[config.mk]
export PLATFORM = asap7
export DESIGN_NAME = fulladder_bist
export DESIGN_NICKNAME = d
export VERILOG_FILES = /design/src/rtl/fulladder_pkg.sv /design/src/rtl/lfsr8.sv /design/src/rtl/fulladder_bist.sv
export SDC_FILE = /design/constraint.sdc
export NUM_CORES = 1
export LEC_CHECK = 0
export ABC_CLOCK_PERIOD_IN_PS = 640
export BUFFER_PORTS_ARGS = -buffer_cell BUFx2_ASAP7_75t_R
export CORE_MARGIN = 3
export CORE_UTILIZATION = 38
export CORNER = WC
export CTS_CLUSTER_SIZE = 10
export DETAILED_ROUTE_END_ITERATION = 16
export SLEW_MARGIN = 20
export SYNTH_ARGS = -nofsm -noshare
export SYNTH_HDL_FRONTEND = slang
export SYNTH_SLANG_ARGS = --single-unit
export TNS_END_PERCENT = 20
[constraint.sdc]
# times in ps, capacitances in fF
create_clock -name clk -period 640 [get_ports clk]
set_input_delay 64 -clock clk [delete_from_list [all_inputs] [get_ports clk]]
set_output_delay 64 -clock clk [all_outputs]
set_load 0.5 [all_outputs]
[src/rtl/fulladder_pkg.sv]
// Shared definitions for the full-adder BIST: state encoding, LFSR taps,
// delay-line entry layout and the golden full-adder function.
package fulladder_pkg;

  // FSM state encoding
  localparam logic [1:0] ST_IDLE  = 2'd0;
  localparam logic [1:0] ST_RUN   = 2'd1;
  localparam logic [1:0] ST_DRAIN = 2'd2;
  localparam logic [1:0] ST_DONE  = 2'd3;

  // x^8+x^6+x^5+x^4+1, left-shifting Fibonacci form: feedback from bits 7,5,4,3
  localparam logic [7:0] LFSR_TAPS = 8'hB8;

  // One slot of the expected-result delay line
  typedef struct packed {
    logic valid;
    logic cout;
    logic sum;
  } dl_entry_t;

  // Golden model, returns {cout, sum}
  function automatic logic [1:0] full_add(input logic a, input logic b, input logic cin);
    return {(a & b) | (cin & (a ^ b)), a ^ b ^ cin};
  endfunction

  // One LFSR step: shift left, feedback enters bit 0
  function automatic logic [7:0] lfsr_step(input logic [7:0] state);
    return {state[6:0], ^(state & LFSR_TAPS)};
  endfunction

endpackage

[src/rtl/lfsr8.sv]
// 8-bit Fibonacci LFSR with synchronous seed load and step enable.
module lfsr8
  import fulladder_pkg::*;
(
  input  logic       i_clk,
  input  logic       i_reset_n,
  input  logic       i_load,
  input  logic       i_step,
  input  logic [7:0] i_seed,
  output logic [7:0] o_state
);

  logic [7:0] r_state;

  // Reset and load both take the seed; otherwise advance on step
  always_ff @(posedge i_clk) begin
    if (!i_reset_n || i_load) begin
      r_state <= i_seed;
    end else if (i_step) begin
      r_state <= lfsr_step(r_state);
    end
  end

  assign o_state = r_state;

endmodule

[src/rtl/fulladder_bist.sv]
// Self-test engine for a registered 1-bit full adder: drives LFSR vectors,
// checks the adder's results against the golden model after LATENCY cycles,
// and reports counts plus a pass/fail verdict.
module fulladder_bist
  import fulladder_pkg::*;
#(
  parameter int unsigned N_VECTORS = 8,
  parameter int unsigned LATENCY   = 1,
  parameter logic [7:0]  LFSR_SEED = 8'hA5,
  parameter int unsigned CNT_W     = 16
) (
  input  logic             clk,
  input  logic             reset_n,
  input  logic             start,
  output logic             a,
  output logic             b,
  output logic             cin,
  input  logic             sum_in,
  input  logic             cout_in,
  output logic             busy,
  output logic             done,
  output logic             pass,
  output logic [CNT_W-1:0] vec_cnt,
  output logic [CNT_W-1:0] err_cnt
);

  localparam logic [CNT_W-1:0] LAST_VEC   = CNT_W'(N_VECTORS - 1);
  localparam logic [3:0]       LAST_DRAIN = 4'(LATENCY - 1);

  logic [1:0]       r_state, w_state_d;
  logic [2:0]       r_vec, w_vec_d;  // {cin, b, a}
  logic [CNT_W-1:0] r_issue_cnt, w_issue_d;
  logic [3:0]       r_drain_cnt, w_drain_d;
  logic [CNT_W-1:0] r_vec_cnt, w_vec_cnt_d;
  logic [CNT_W-1:0] r_err_cnt, w_err_cnt_d;
  logic             r_pass, w_pass_d;
  logic             r_start_q;
  logic             w_start_acc;
  logic             w_lfsr_load, w_lfsr_step;
  logic [7:0]       w_lfsr;
  logic [2:0]       w_next_vec;
  logic             w_issue;
  logic [1:0]       w_exp;
  logic             w_mismatch;
  dl_entry_t        r_dl [LATENCY];
  dl_entry_t        w_dl_out;

  lfsr8 u_lfsr (
    .i_clk     (clk),
    .i_reset_n (reset_n),
    .i_load    (w_lfsr_load),
    .i_step    (w_lfsr_step),
    .i_seed    (LFSR_SEED),
    .o_state   (w_lfsr)
  );

  // Only a fresh assertion starts a run, so a start held into DONE fires once
  assign w_start_acc = start && !r_start_q && (r_state == ST_IDLE || r_state == ST_DONE);
  assign w_next_vec  = 3'(lfsr_step(w_lfsr));
  assign w_issue     = (r_state == ST_RUN);
  assign w_exp       = full_add(r_vec[0], r_vec[1], r_vec[2]);
  assign w_dl_out    = r_dl[LATENCY-1];
  assign w_mismatch  = {cout_in, sum_in} != {w_dl_out.cout, w_dl_out.sum};

  // Result counters: cleared on run start, bumped on each valid compare
  always_comb begin
    w_vec_cnt_d = r_vec_cnt;
    w_err_cnt_d = r_err_cnt;
    if (w_start_acc) begin
      w_vec_cnt_d = '0;
      w_err_cnt_d = '0;
    end else if (w_dl_out.valid) begin
      w_vec_cnt_d = r_vec_cnt + CNT_W'(1);
      if (w_mismatch && !(&r_err_cnt)) begin
        w_err_cnt_d = r_err_cnt + CNT_W'(1);
      end
    end
  end

  // FSM next state, vector issue and LFSR control
  always_comb begin
    w_state_d   = r_state;
    w_vec_d     = r_vec;
    w_issue_d   = r_issue_cnt;
    w_drain_d   = r_drain_cnt;
    w_pass_d    = r_pass;
    w_lfsr_load = 1'b0;
    w_lfsr_step = 1'b0;
    unique case (r_state)
      ST_IDLE, ST_DONE: begin
        if (w_start_acc) begin
          w_state_d   = ST_RUN;
          w_lfsr_load = 1'b1;
          w_vec_d     = LFSR_SEED[2:0];
          w_issue_d   = '0;
          w_pass_d    = 1'b0;
        end
      end
      ST_RUN: begin
        if (r_issue_cnt == LAST_VEC) begin
          w_state_d = ST_DRAIN;
          w_vec_d   = '0;
          w_drain_d = '0;
        end else begin
          // Present the stepped value so a/b/cin track the LFSR state
          w_lfsr_step = 1'b1;
          w_vec_d     = w_next_vec;
          w_issue_d   = r_issue_cnt + CNT_W'(1);
        end
      end
      ST_DRAIN: begin
        if (r_drain_cnt == LAST_DRAIN) begin
          // Last compare lands on this edge, so judge the updated error count
          w_state_d = ST_DONE;
          w_pass_d  = (w_err_cnt_d == '0);
        end else begin
          w_drain_d = r_drain_cnt + 4'd1;
        end
      end
      default: w_state_d = ST_IDLE;
    endcase
  end

  // Control and result registers
  always_ff @(posedge clk) begin
    if (!reset_n) begin
      r_state     <= ST_IDLE;
      r_vec       <= '0;
      r_issue_cnt <= '0;
      r_drain_cnt <= '0;
      r_vec_cnt   <= '0;
      r_err_cnt   <= '0;
      r_pass      <= 1'b0;
    end else begin
      r_state     <= w_state_d;
      r_vec       <= w_vec_d;
      r_issue_cnt <= w_issue_d;
      r_drain_cnt <= w_drain_d;
      r_vec_cnt   <= w_vec_cnt_d;
      r_err_cnt   <= w_err_cnt_d;
      r_pass      <= w_pass_d;
    end
  end

  // Expected-result delay line, aligned to the adder's latency
  always_ff @(posedge clk) begin
    if (!reset_n) begin
      for (int j = 0; j < LATENCY; j++) begin
        r_dl[j] <= '0;
      end
    end else begin
      r_dl[0] <= {w_issue, w_exp};
      for (int j = 1; j < LATENCY; j++) begin
        r_dl[j] <= r_dl[j-1];
      end
    end
  end

  // Start history, sampled through reset so a start held across reset is not a new request
  always_ff @(posedge clk) begin
    r_start_q <= start;
  end

  assign a       = r_vec[0];
  assign b       = r_vec[1];
  assign cin     = r_vec[2];
  assign busy    = (r_state == ST_RUN) || (r_state == ST_DRAIN);
  assign done    = (r_state == ST_DONE);
  assign pass    = r_pass;
  assign vec_cnt = r_vec_cnt;
  assign err_cnt = r_err_cnt;

endmodule

[asap7_excerpts/config.mk]
# From asap7/config.mk (excerpt)
# The design's config.mk overrides what is set with ?=.
export DONT_USE_CELLS          = *x1p*_ASAP7* *xp*_ASAP7*
export DONT_USE_CELLS          += SDF* ICG*
export MIN_ROUTING_LAYER       ?= M2
export MIN_CLK_ROUTING_LAYER   ?= M4
export MAX_ROUTING_LAYER       ?= M7
[asap7_excerpts/tech.lef]
# From asap7/lef/asap7_tech_1x_201209.lef (excerpt)
LAYER M1
  TYPE ROUTING ;
  DIRECTION VERTICAL ;
  PITCH 0.036 ;
  WIDTH 0.018 ;
END M1
LAYER M2
  TYPE ROUTING ;
  DIRECTION HORIZONTAL ;
  WIDTH 0.018 ;
  PITCH 0.045 0.036 ;
END M2
LAYER M3
  TYPE ROUTING ;
  DIRECTION VERTICAL ;
  PITCH 0.036 ;
  WIDTH 0.018 ;
END M3
LAYER M4
  TYPE ROUTING ;
  DIRECTION HORIZONTAL ;
  PITCH 0.048 ;
  WIDTH 0.024 ;
END M4
LAYER M5
  TYPE ROUTING ;
  DIRECTION VERTICAL ;
  PITCH 0.048 ;
  WIDTH 0.024 ;
END M5
LAYER M6
  TYPE ROUTING ;
  DIRECTION HORIZONTAL ;
  PITCH 0.064 ;
  WIDTH 0.032 ;
END M6
LAYER M7
  TYPE ROUTING ;
  DIRECTION VERTICAL ;
  PITCH 0.064 ;
  WIDTH 0.032 ;
  TYPE ROUTING ;
  DIRECTION VERTICAL ;
END M7
# From asap7/lef/asap7sc7p5t_28_R_1x_220121a.lef (excerpt)
SITE asap7sc7p5t
  CLASS CORE ;
  SIZE 0.054 BY 0.270 ;
END asap7sc7p5t
[asap7_excerpts/setRC.tcl]
# From asap7/setRC.tcl (excerpt)
# Resistance in kohm and capacitance in fF, per um of wire. Final timing uses extracted values instead.
set_layer_rc -layer M2 -resistance 4.62311E-02 -capacitance 1.84542E-01
set_layer_rc -layer M3 -resistance 3.63251E-02 -capacitance 1.53955E-01
set_layer_rc -layer M4 -resistance 2.03083E-02 -capacitance 1.89434E-01
set_layer_rc -layer M5 -resistance 1.93005E-02 -capacitance 1.71593E-01
set_layer_rc -layer M6 -resistance 1.18619E-02 -capacitance 1.76146E-01
set_layer_rc -layer M7 -resistance 1.25311E-02 -capacitance 1.47030E-01
set_wire_rc -signal -resistance 3.23151E-02 -capacitance 1.73323E-01
set_wire_rc -clock -resistance 5.13971E-02 -capacitance 1.44549E-01
[asap7_excerpts/cells.lib]
/* Parts of the Liberty data used for synthesis and timing (excerpt, values as in the source).
   Cells: for some kinds of gate, the type with the most instances after synthesis (run 1). Some
   cells of the worst setup path after layout (run 1) are included. Delay tables are given for some
   arcs of that path, cut to the rows and columns near its slews and loads. Of an arc's conditions,
   only those that set its delay on the path are kept. The other tables are samples, cut to their
   first index points. All files have the units and conditions of the first. Other cells, attributes
   and tables are omitted. */
/* asap7/lib/NLDM/asap7sc7p5t_INVBUF_RVT_SS_nldm_220122.lib.gz */
library (asap7sc7p5t_INVBUF_RVT_SS_nldm_211120) {
  delay_model : table_lookup;
  capacitive_load_unit (1,ff);
  leakage_power_unit : "1pW";
  time_unit : "1ps";
  voltage_unit : "1V";
  input_threshold_pct_fall : 50;
  input_threshold_pct_rise : 50;
  nom_temperature : 100;
  nom_voltage : 0.63;
  output_threshold_pct_fall : 50;
  output_threshold_pct_rise : 50;
  slew_lower_threshold_pct_fall : 10;
  slew_lower_threshold_pct_rise : 10;
  slew_upper_threshold_pct_fall : 90;
  slew_upper_threshold_pct_rise : 90;
  operating_conditions (PVT_0P63V_100C) {
    process : 1;
    temperature : 100;
    voltage : 0.63;
  }
  cell (INVx1_ASAP7_75t_R) {
    area : 0.04374;
    leakage_power () {
      value : 707.158;
    }
    pin (Y) {
      direction : output;
      function : "!A";
    }
    pin (A) {
      direction : input;
      capacitance : 0.578766;
      rise_capacitance : 0.578766;
      fall_capacitance : 0.578112;
    }
  }
}
/* asap7/lib/NLDM/asap7sc7p5t_SEQ_RVT_SS_nldm_220123.lib */
library (asap7sc7p5t_SEQ_RVT_SS_nldm_220123) {
  lu_table_template (delay_template_7x7) {
    variable_1 : input_net_transition;
    variable_2 : total_output_net_capacitance;
  }
  power_lut_template (passive_power_template_7x1) {
    variable_1 : input_transition_time;
  }
  cell (DFFHQNx1_ASAP7_75t_R) {
    area : 0.2916;
    leakage_power () {
      value : 3148.24;
    }
    pin (QN) {
      direction : output;
      function : "IQN";
      timing () {
        related_pin : "CLK";
        timing_sense : non_unate;
        timing_type : rising_edge;
        cell_fall (delay_template_7x7) {
          index_1 ("20, 40");
          index_2 ("0.72, 1.44, 2.88");
          values ( \
            "74.375, 82.6789, 95.7604", \
            "81.2066, 89.5065, 102.591" \
          );
        }
      }
    }
    pin (CLK) {
      direction : input;
      capacitance : 0.446638;
      rise_capacitance : 0.446567;
      fall_capacitance : 0.446638;
      internal_power () {
        when : "(!D * !QN)";
        fall_power (passive_power_template_7x1) {
          index_1 ("5, 10");
          values ( \
            "0.451302, 0.449199" \
          );
        }
      }
    }
    pin (D) {
      direction : input;
      capacitance : 0.524726;
      rise_capacitance : 0.524726;
      fall_capacitance : 0.518657;
    }
    ff (IQN,IQNN) {
      clocked_on : "CLK";
      next_state : "!D";
    }
  }
}
/* asap7/lib/NLDM/asap7sc7p5t_SIMPLE_RVT_SS_nldm_211120.lib.gz */
library (asap7sc7p5t_SIMPLE_RVT_SS_nldm_211120) {
  lu_table_template (delay_template_7x7_x1) {
    variable_1 : input_net_transition;
    variable_2 : total_output_net_capacitance;
  }
  cell (AND2x4_ASAP7_75t_R) {
    area : 0.1458;
    pin (Y) {
      direction : output;
      function : "(A * B)";
      timing () {
        related_pin : "B";
        timing_sense : positive_unate;
        timing_type : combinational;
        cell_rise (delay_template_7x7_x1) {
          index_1 ("20, 40");
          index_2 ("2.88, 5.76, 11.52");
          values ( \
            "31.7077, 37.3114, 47.2811", \
            "37.8685, 43.4613, 53.421" \
          );
        }
      }
    }
    pin (A) {
      direction : input;
      capacitance : 0.952813;
      rise_capacitance : 0.952813;
      fall_capacitance : 0.933266;
    }
    pin (B) {
      direction : input;
      capacitance : 0.914873;
      rise_capacitance : 0.914334;
      fall_capacitance : 0.914873;
    }
  }
  cell (AND3x1_ASAP7_75t_R) {
    area : 0.08748;
    leakage_power () {
      value : 1507.8;
    }
    pin (Y) {
      direction : output;
      function : "(A * B * C)";
    }
    pin (A) {
      direction : input;
      capacitance : 0.548668;
      rise_capacitance : 0.547046;
      fall_capacitance : 0.548668;
    }
    pin (B) {
      direction : input;
      capacitance : 0.511133;
      rise_capacitance : 0.511133;
      fall_capacitance : 0.501984;
    }
    pin (C) {
      direction : input;
      capacitance : 0.510343;
      rise_capacitance : 0.510343;
      fall_capacitance : 0.499426;
    }
  }
  cell (NAND2x1_ASAP7_75t_R) {
    area : 0.08748;
    leakage_power () {
      value : 1019.9;
    }
    pin (Y) {
      direction : output;
      function : "(!A) + (!B)";
    }
    pin (A) {
      direction : input;
      capacitance : 0.924899;
      rise_capacitance : 0.924899;
      fall_capacitance : 0.89242;
    }
    pin (B) {
      direction : input;
      capacitance : 0.924444;
      rise_capacitance : 0.924352;
      fall_capacitance : 0.924444;
    }
  }
  cell (OR2x6_ASAP7_75t_R) {
    area : 0.17496;
    pin (Y) {
      direction : output;
      function : "(A) + (B)";
      timing () {
        related_pin : "B";
        timing_sense : positive_unate;
        timing_type : combinational;
        cell_fall (delay_template_7x7_x1) {
          index_1 ("10, 20, 40");
          index_2 ("2.88, 5.76, 11.52");
          values ( \
            "40.514, 44.8675, 51.7703", \
            "43.0826, 47.4323, 54.3738", \
            "48.0145, 52.3541, 59.2607" \
          );
        }
      }
    }
    pin (A) {
      direction : input;
      capacitance : 0.949366;
      rise_capacitance : 0.949366;
      fall_capacitance : 0.948624;
    }
    pin (B) {
      direction : input;
      capacitance : 0.935059;
      rise_capacitance : 0.919841;
      fall_capacitance : 0.935059;
    }
  }
  cell (OR4x1_ASAP7_75t_R) {
    area : 0.10206;
    pin (Y) {
      direction : output;
      function : "(A) + (B) + (C) + (D)";
      timing () {
        related_pin : "D";
        timing_sense : positive_unate;
        timing_type : combinational;
        cell_fall (delay_template_7x7_x1) {
          index_1 ("10, 20, 40");
          index_2 ("0.72, 1.44, 2.88");
          values ( \
            "57.9101, 64.2198, 74.318", \
            "59.705, 66.0229, 76.118", \
            "62.8918, 69.2171, 79.3043" \
          );
        }
      }
    }
    pin (A) {
      direction : input;
      capacitance : 0.553988;
      rise_capacitance : 0.553988;
      fall_capacitance : 0.55117;
    }
    pin (B) {
      direction : input;
      capacitance : 0.50988;
      rise_capacitance : 0.503481;
      fall_capacitance : 0.50988;
    }
    pin (C) {
      direction : input;
      capacitance : 0.505853;
      rise_capacitance : 0.497947;
      fall_capacitance : 0.505853;
    }
    pin (D) {
      direction : input;
      capacitance : 0.524946;
      rise_capacitance : 0.515291;
      fall_capacitance : 0.524946;
    }
  }
  cell (OR5x2_ASAP7_75t_R) {
    area : 0.13122;
    pin (Y) {
      direction : output;
      function : "(A) + (B) + (C) + (D) + (E)";
      timing () {
        related_pin : "D";
        timing_sense : positive_unate;
        timing_type : combinational;
        cell_fall (delay_template_7x7_x1) {
          index_1 ("20, 40, 80");
          index_2 ("1.44, 2.88, 5.76");
          values ( \
            "88.6876, 96.8144, 109.426", \
            "91.9698, 100.117, 112.712", \
            "97.7525, 105.874, 118.489" \
          );
        }
      }
    }
    pin (A) {
      direction : input;
      capacitance : 0.482378;
      rise_capacitance : 0.482378;
      fall_capacitance : 0.475361;
    }
    pin (B) {
      direction : input;
      capacitance : 0.432073;
      rise_capacitance : 0.428502;
      fall_capacitance : 0.432073;
    }
    pin (C) {
      direction : input;
      capacitance : 0.430421;
      rise_capacitance : 0.424835;
      fall_capacitance : 0.430421;
    }
    pin (D) {
      direction : input;
      capacitance : 0.432765;
      rise_capacitance : 0.425255;
      fall_capacitance : 0.432765;
    }
    pin (E) {
      direction : input;
      capacitance : 0.470521;
      rise_capacitance : 0.460639;
      fall_capacitance : 0.470521;
    }
  }
  cell (XNOR2x1_ASAP7_75t_R) {
    area : 0.17496;
    pin (Y) {
      direction : output;
      function : "(A * B) + (!A * !B)";
      timing () {
        related_pin : "B";
        timing_sense : negative_unate;
        timing_type : combinational;
        when : "!A";
        cell_rise (delay_template_7x7_x1) {
          index_1 ("20, 40");
          index_2 ("0.72, 1.44, 2.88");
          values ( \
            "18.6137, 23.3377, 32.6307", \
            "22.6811, 28.1263, 37.6479" \
          );
        }
      }
    }
    pin (A) {
      direction : input;
      capacitance : 1.3931;
      rise_capacitance : 1.38115;
      fall_capacitance : 1.3931;
    }
    pin (B) {
      direction : input;
      capacitance : 1.40192;
      rise_capacitance : 1.39616;
      fall_capacitance : 1.40192;
    }
  }
}
# Use of the excerpt's cells after synthesis (run 1)
# synth_cells_by_type
lib_cell,n,total_area_um2
DFFHQNx1,70,20.412
INVx1,52,2.274
AND3x1,34,2.974
NAND2x1,28,2.449
OR4x1,6,0.612
OR5x2,2,0.262
OR2x6,1,0.175
XNOR2x1,1,0.175
AND2x4,1,0.146
types not in the excerpt (25),210,22.278
total,405,51.759

# Slew, load and delay along the final worst setup path (run 1)
# With extracted wires. A load is pins plus wire; the timer also models wire resistance, so a delay can differ from the table's value at that load.
# layout_path_start
path_type,reg-to-reg
launch_clk_at_ps,92.1
# layout_path_arcs
lib_cell,arc,edges,wire_delay_in_ps,input_slew_ps,fanout,output_load_fF,arc_delay_ps
DFFHQNx1,CLK to QN,rise to fall,0.0,35.4,4,2.82,100.4
OR5x2,D to Y,fall to fall,0.3,54.7,5,3.56,105.1
OR5x2,E to Y,fall to fall,0.3,45.2,5,3.64,104.9
OR4x2,D to Y,fall to fall,0.4,45.8,3,2.54,82.9
OR2x6,B to Y,fall to fall,0.2,34.1,5,3.72,47.7
OR4x1,D to Y,fall to fall,0.3,20.1,2,2.03,70.1
XNOR2x1,B to Y,fall to rise,0.1,37.0,1,0.95,23.8
AND2x4,B to Y,rise to rise,0.1,29.2,1,0.73,30.4
# layout_path_end
t_arrival_ps,659.0
required_ps,713.5
setup_slack_ps,54.5

==> results.toml, run 1 <==
[logic_synthesis]
async_reset_ff_share_pct = 0
synth_top_area_share_pct = 39.44
syn_inst = 405
synth_nets = 411
synth_top_cell_by_area = "DFFHQNx1"
postSynthAreaPerCell_um2 = 0.1278
syn_area_um2 = 51.76
ys_top_cells_by_area = "DFFHQNx1 (39%), AND3x1 (5.7%), NAND2x1 (4.7%)"
synth_comb_area_leader = "simple AND/OR/NAND/NOR gates"
ys_seq_area_share_pct = 39.44
synth_compound_area_share_pct = 14.25
post_synth_num_cell_types = 34
synth-xor-area-share_pct = 7.155
synth.most_common_cell = "DFFHQNx1"
ys_ff_latch = 70
synthAdderAreaFrac_pct = 0.6479
ys.flop_type = "DFFHQNx1"
synth-simple-area-share_pct = 31.30
synth_common_cells = "DFFHQNx1 (70), INVx1 (52), AND3x1 (34)"
ys_warn_count = 1

[global_routing]
grt_use_m3_pct = 6.825
grt_pass1_wl_mm = 1.561
grt_pass1_vias = 3175
grt.m4_usage_pct = 1.867
m2_usage_pct = 8.767
grt_start_max_net_pins = 21
grt-ovfl-total = 0
top_usage_layer = "M2"
grt_usage_pct = 3.808

[clock_tree]
postCtsSetupBuffers = 0
cts_tree = "done"
clock_latency_ps = 93
clock_sinks = 70
cts.clk_slew.worst_paths_ps = 35
cts_buffer_depth = 2
cts_buffers = 9
cts_root_buf = "BUFx4"
cts_resized = 0
hold_buffers = 2
htree_levels = 3

[routing]
wirelength_um = 982
first_pass_iters = 2
detail-route-antenna-nets = 0
drc_errors = 0
routed-via-count = 3420
wl_per_cell_um = 1.832
viasPerCell = 6.381
initialDrtViolationCount = 110

[place]
placed_cells = 519
port_buffers = 42
gp_congestion = 0.5519
place_area_um2 = 56.47
dp_hpwl_um = 748.9

[critical_path]
rr_endpoint = "vec_cnt[15]"
path_class = "reg2reg"
critPathArrivalTime_ps = 659
crit_fanout = 5
ff2ff_path_depth = 7
reg2reg_from = "vec_cnt[2]"
required_ps = 713
rrSetupSlack_ps = 54
critPathCaptureType = "flop"
cp-start-kind = "flop"

[sta]
slew_violations = 0
layout_min_cycle_time_ps = 585.5
setup_viol = 0
slew_headroom_pct = 53.88
final.setup.tns_ps = 0
finalCritPeriodShare_pct = 91.49
clock_skew_ps = 6.511
fmax_mhz = 1708
tightest_slew_ps = 147.6
rsz0062_at_grt = "no"
hold_violations = 0

[layout]
diodes = 0
final_area_um2 = 58.10
area_growth_pct = 12.25
layout-drive-gt1-share_pct = 34.96
layout.nets = 454
final_core_util_pct = 44.13
layout.cells.non_filler = 536

[floorplan]
num_io_pins = 43
core_area_um2 = 131.7
die_area_um2 = 312.2
die_w_um = 17.67
num_rows = 42
initial_core_util_pct = 39.31
die_h_um = 17.67

[worst_hold_path]
worstHoldStart = "start"
holdPathEnd = "r_start_q"
hold_depth = 3
hp-class = "in2reg"

[status]
status = "finished clean"

[run]
cap_violations = 0

[power_and_ir_drop]
p_leak_nw = 780.4
p_per_area_nw_per_um2 = 3229
vdd_drop_max_mv = 0.8681
state kept, by name, summed over array words and instances, names as in the netlist:
signal and count:
r_drain_cnt 4, r_issue_cnt 16, vec_cnt 16, r_vec 3, r_state 2, r_dl 3, r_start_q 1, err_cnt 16
pass 1, u_lfsr.o_state 8
worst max-delay path: stages (launching register included):
cell and delay [ps]:
DFFHQNx1 100, OR5x2 105, OR5x2 105, OR4x2 83
OR2x6 48, OR4x1 70, XNOR2x1 24, AND2x4 30
cell usage in the layout (no fill, tap or decap), drive strengths merged:
| master | n |
|---|---|
| DFFHQN | 70 |
| BUF | 64 |
| INV | 55 |
| AND3 | 34 |
| NAND2 | 28 |
| NOR2 | 25 |
| OR3 | 25 |
| AND2 | 23 |
| XNOR2 | 16 |
| AO21 | 15 |
| OA21 | 15 |
| OA211 | 12 |
| OAI21 | 11 |
| OR2 | 10 |
| AND4 | 9 |
| XOR2 | 7 |
| OR4 | 7 |
| AOI21 | 5 |
| NOR3 | 4 |
| OR5 | 4 |
| AND5 | 2 |
| OAI22 | 2 |
| NAND3 | 2 |
| OA33 | 2 |
| AO211 | 2 |
| OA31 | 1 |
| MAJ | 1 |
| FA | 1 |
metal layers:
layer | wire length [µm] | part of all wire [%]
M6 | 0 | 0
M5 | 24 | 2.4
M2 | 436 | 44
M3 | 441 | 45
M7 | 0 | 0
M4 | 79 | 8.0
final cells by class:
cell class / instances / area (µm²)
flip-flops and latches: 70 / 20.41
repair buffers: 52 / 3.864
well taps: 84 / 2.449
clock buffers: 12 / 1.268
multi-input cells: 263 / 27.61
clock inverters: 3 / 0.2187
fillers: 674 / 73.56
inverters: 52 / 2.274
logic make-up after synthesis:
kind of cell,Yosys count
buffers and inverters,72
and+or+nand+nor,173
xor gates and xnor gates,23
AOI/OAI and AO/OA,65
adders and majority gates,2
DFF,70
per-stage QoR:
step | total power, W | worst slack [ps] | hold WS [ps]
floorplan | 0.0001258 | 61.93 | 47.98
global placement | 0.0001286 | 61.63 | 74.72
detailed placement | 0.0001285 | 56.61 | 74.95
CTS | 0.0001897 | 53.48 | 22.08
global route | 0.0001936 | 41.63 | 20.08
finish | 0.0001876 | 54.46 | 27.44
power breakdown:
part           leakage [nW]  internal, W  switching [W]  total (W)
clock network          23.7    0.0000279      0.0000352  0.0000631
logic                   575   0.00000841     0.00000942  0.0000184
registers               182     0.000104     0.00000159   0.000106
worst max-delay path by stage:
stage               startpoint           to  slack (ps)  depth (start not counted)
floorplan           r_dl[0][2]  vec_cnt[15]          62                          7
global placement    vec_cnt[1]  vec_cnt[15]          62                          7
detailed placement  vec_cnt[2]  vec_cnt[15]          57                          7
CTS                 vec_cnt[2]  vec_cnt[15]          53                          7
global route        vec_cnt[2]  vec_cnt[15]          42                          7
finish              vec_cnt[2]  vec_cnt[15]          54                          7
(Power assumes the default switching activity.)
==> run 2: changes to the inputs <==
--- a/config.mk
+++ b/config.mk
@@ -8,10 +8,11 @@
 export ABC_CLOCK_PERIOD_IN_PS = 640
 export BUFFER_PORTS_ARGS = -buffer_cell BUFx2_ASAP7_75t_R
 export CORE_MARGIN = 3
-export CORE_UTILIZATION = 38
+export CORE_UTILIZATION = 45
 export CORNER = WC
 export CTS_CLUSTER_SIZE = 10
 export DETAILED_ROUTE_END_ITERATION = 16
+export PLACE_DENSITY = 0.66
 export SLEW_MARGIN = 20
 export SYNTH_ARGS = -nofsm -noshare
 export SYNTH_HDL_FRONTEND = slang
==> run 2 against run 1 <==
  * Hold slack lost 0.72 ps
  * Utilization is 9.3 points higher
  * Sequential cell count unchanged
  * Clock-buffer cell count rose by 4
  * First-iteration DRC count is 10% higher
  * Cell count decreased by 1.3%
  * Register-to-register slack about the same
  * Die area shrank 10%
  * Combinational power barely moved
  * Sequential power about the same
  * Routed wire length down 1.7%
==> results.toml, run 2 (same netlist as run 1, synthesis figures left out) <==
[power_and_ir_drop]
p_sw_w = 0.00004562
p_leak_nw = 797.9
combPwrFrac_pct = 8.7
switching_share_pct = 21.61
seqPwrFrac_pct = 50.3
clockPowerShare_pct = 41.0
power_w = 0.0002111
p_per_area_nw_per_um2 = 3601
internal_power_w = 0.0001646
vdd_drop_max_mv = 1.404

[sta]
finalCritPeriodShare_pct = 91.58
slew_headroom_pct = 53.91
layout_min_cycle_time_ps = 586.1
clock_skew_ps = 6.146
slew_violations = 0
tightest_slew_ps = 147.5
fmax_mhz = 1706
setup_viol = 0
hold_violations = 0
rsz0062_at_grt = "no"
fin_ws_ps = 53.87
final.setup.tns_ps = 0

[layout]
layout.cells.non_filler = 529
regArea_um2 = 20.41
diodes = 0
area_growth_pct = 13.24
final_area_um2 = 58.61
layout.nets = 454
layout_common_cells = "DFFHQNx1 (70), BUFx2 (53), INVx1 (52)"
multiInputGateArea_um2 = 27.61
layout_commonest_cell = "DFFHQNx1"
layout-drive-gt1-share_pct = 35.10
fill_cells = 579

[critical_path]
reg2reg_from = "vec_cnt[2]"
crit_fanout = 5
required_ps = 712
critical_path.top_delay_family = "simple AND/OR/NAND/NOR gates"
cp.buffers_inverters = 0
critPathCapture = "vec_cnt[15]"
worstSetupPathDepth = 7
critPathArrivalTime_ps = 658
path_cells = "OR5x2 -> OR5x2 -> OR4x2 -> OR2x6 -> OR4x1 -> XNOR2x1 -> AND2x4"
cp-start-kind = "flop"
path_class = "reg2reg"
slowest_stage = "OR5x2"
rr_endpoint = "vec_cnt[15]"
ff2ff_path_depth = 7
rrSetupSlack_ps = 54
cpMostUsedCell = "OR5x2"
critPathCaptureType = "flop"
cpPeakStageDelay_ps = 106
crit_start = "vec_cnt[2]"

[routing]
drc_errors = 0
wl_m3_um = 408
first_pass_iters = 4
viasPerCell = 6.471
wirelength_um = 965
wl_m2_um = 447
routed-via-count = 3423
initialDrtViolationCount = 121
dr_wl_m4_um = 85
wl_per_cell_um = 1.824
detail-route-antenna-nets = 0

[floorplan]
initial_core_util_pct = 47.18
die_w_um = 16.72
core_area_um2 = 109.7
num_io_pins = 43
die_area_um2 = 279.7
num_rows = 38
die_h_um = 16.72

[global_routing]
grt_usage_pct = 4.235
grt_start_max_net_pins = 21
grt-ovfl-total = 0
grt_pass1_wl_mm = 1.555
grt_pass1_vias = 3161

[place]
port_buffers = 42
gp_congestion = 0.5434
dp_hpwl_um = 734.1
placed_cells = 511
place_area_um2 = 56.24
pre_cts_ws_ps = 57.92

[clock_tree]
cts_tree = "done"
postCtsSetupBuffers = 0
clock_latency_ps = 91
clock_sinks = 70
htree_levels = 3
cts_root_buf = "BUFx4"
cts.clk_slew.worst_paths_ps = 34
hold_buffers = 2
cts_buffers = 9
cts_buffer_depth = 2
cts_resized = 0

[status]
status = "finished clean"

[worst_hold_path]
hp-class = "in2reg"

[run]
cap_violations = 0
-- run 2: layout make-up --
cell class / instances / area share (%)
Sequential cell: 70 / 34.83
Tap cell: 76 / 3.781
Inverter: 52 / 3.881
Timing Repair Buffer: 52 / 6.592
Clock buffer: 16 / 3.806
Multi-Input combinational cell: 263 / 47.11
-- run 2: worst min-delay path by stage --
stage,startpoint,to,slack (ps),cells past startpoint
global route,start,r_start_q,21,3
floorplan,start,r_start_q,48,0
global placement,start,r_start_q,75,1
detailed placement,start,r_start_q,75,1
CTS,start,r_start_q,23,3
finish,start,r_start_q,27,3
-- run 2: power groups by stage --
stage               sequential (W)  combinational [W]  clock [W]
floorplan                 0.000110          0.0000158          0
global placement          0.000110          0.0000183          0
detailed placement        0.000110          0.0000183          0
CTS                       0.000106          0.0000186  0.0000879
global route              0.000106          0.0000195  0.0000914
finish                    0.000106          0.0000185  0.0000865
-- run 2: tightest hold or removal path, cell delays in order --
cell and delay [ps]:
BUFx2 23, BUFx2 27, BUFx2 27
-- run 2: routing by layer --
layer	up-vias	part of all wire [%]	global-route usage, %
M1	1433	-	-
M2	1816	46	10.40
M3	145	42	7.188
M4	29	8.8	1.828
M5	0	2.5	1.307
M6	0	0	0
M7	-	0	0
-- run 2: stage by stage --
step	utilization (%)	hold slack, ps
3_3_place_gp	51.26	74.68
2_1_floorplan	-	47.98
5_1_grt	53.43	20.66
4_1_cts	53.43	23.13
3_5_place_dp	51.26	74.97
6_report	53.43	26.72
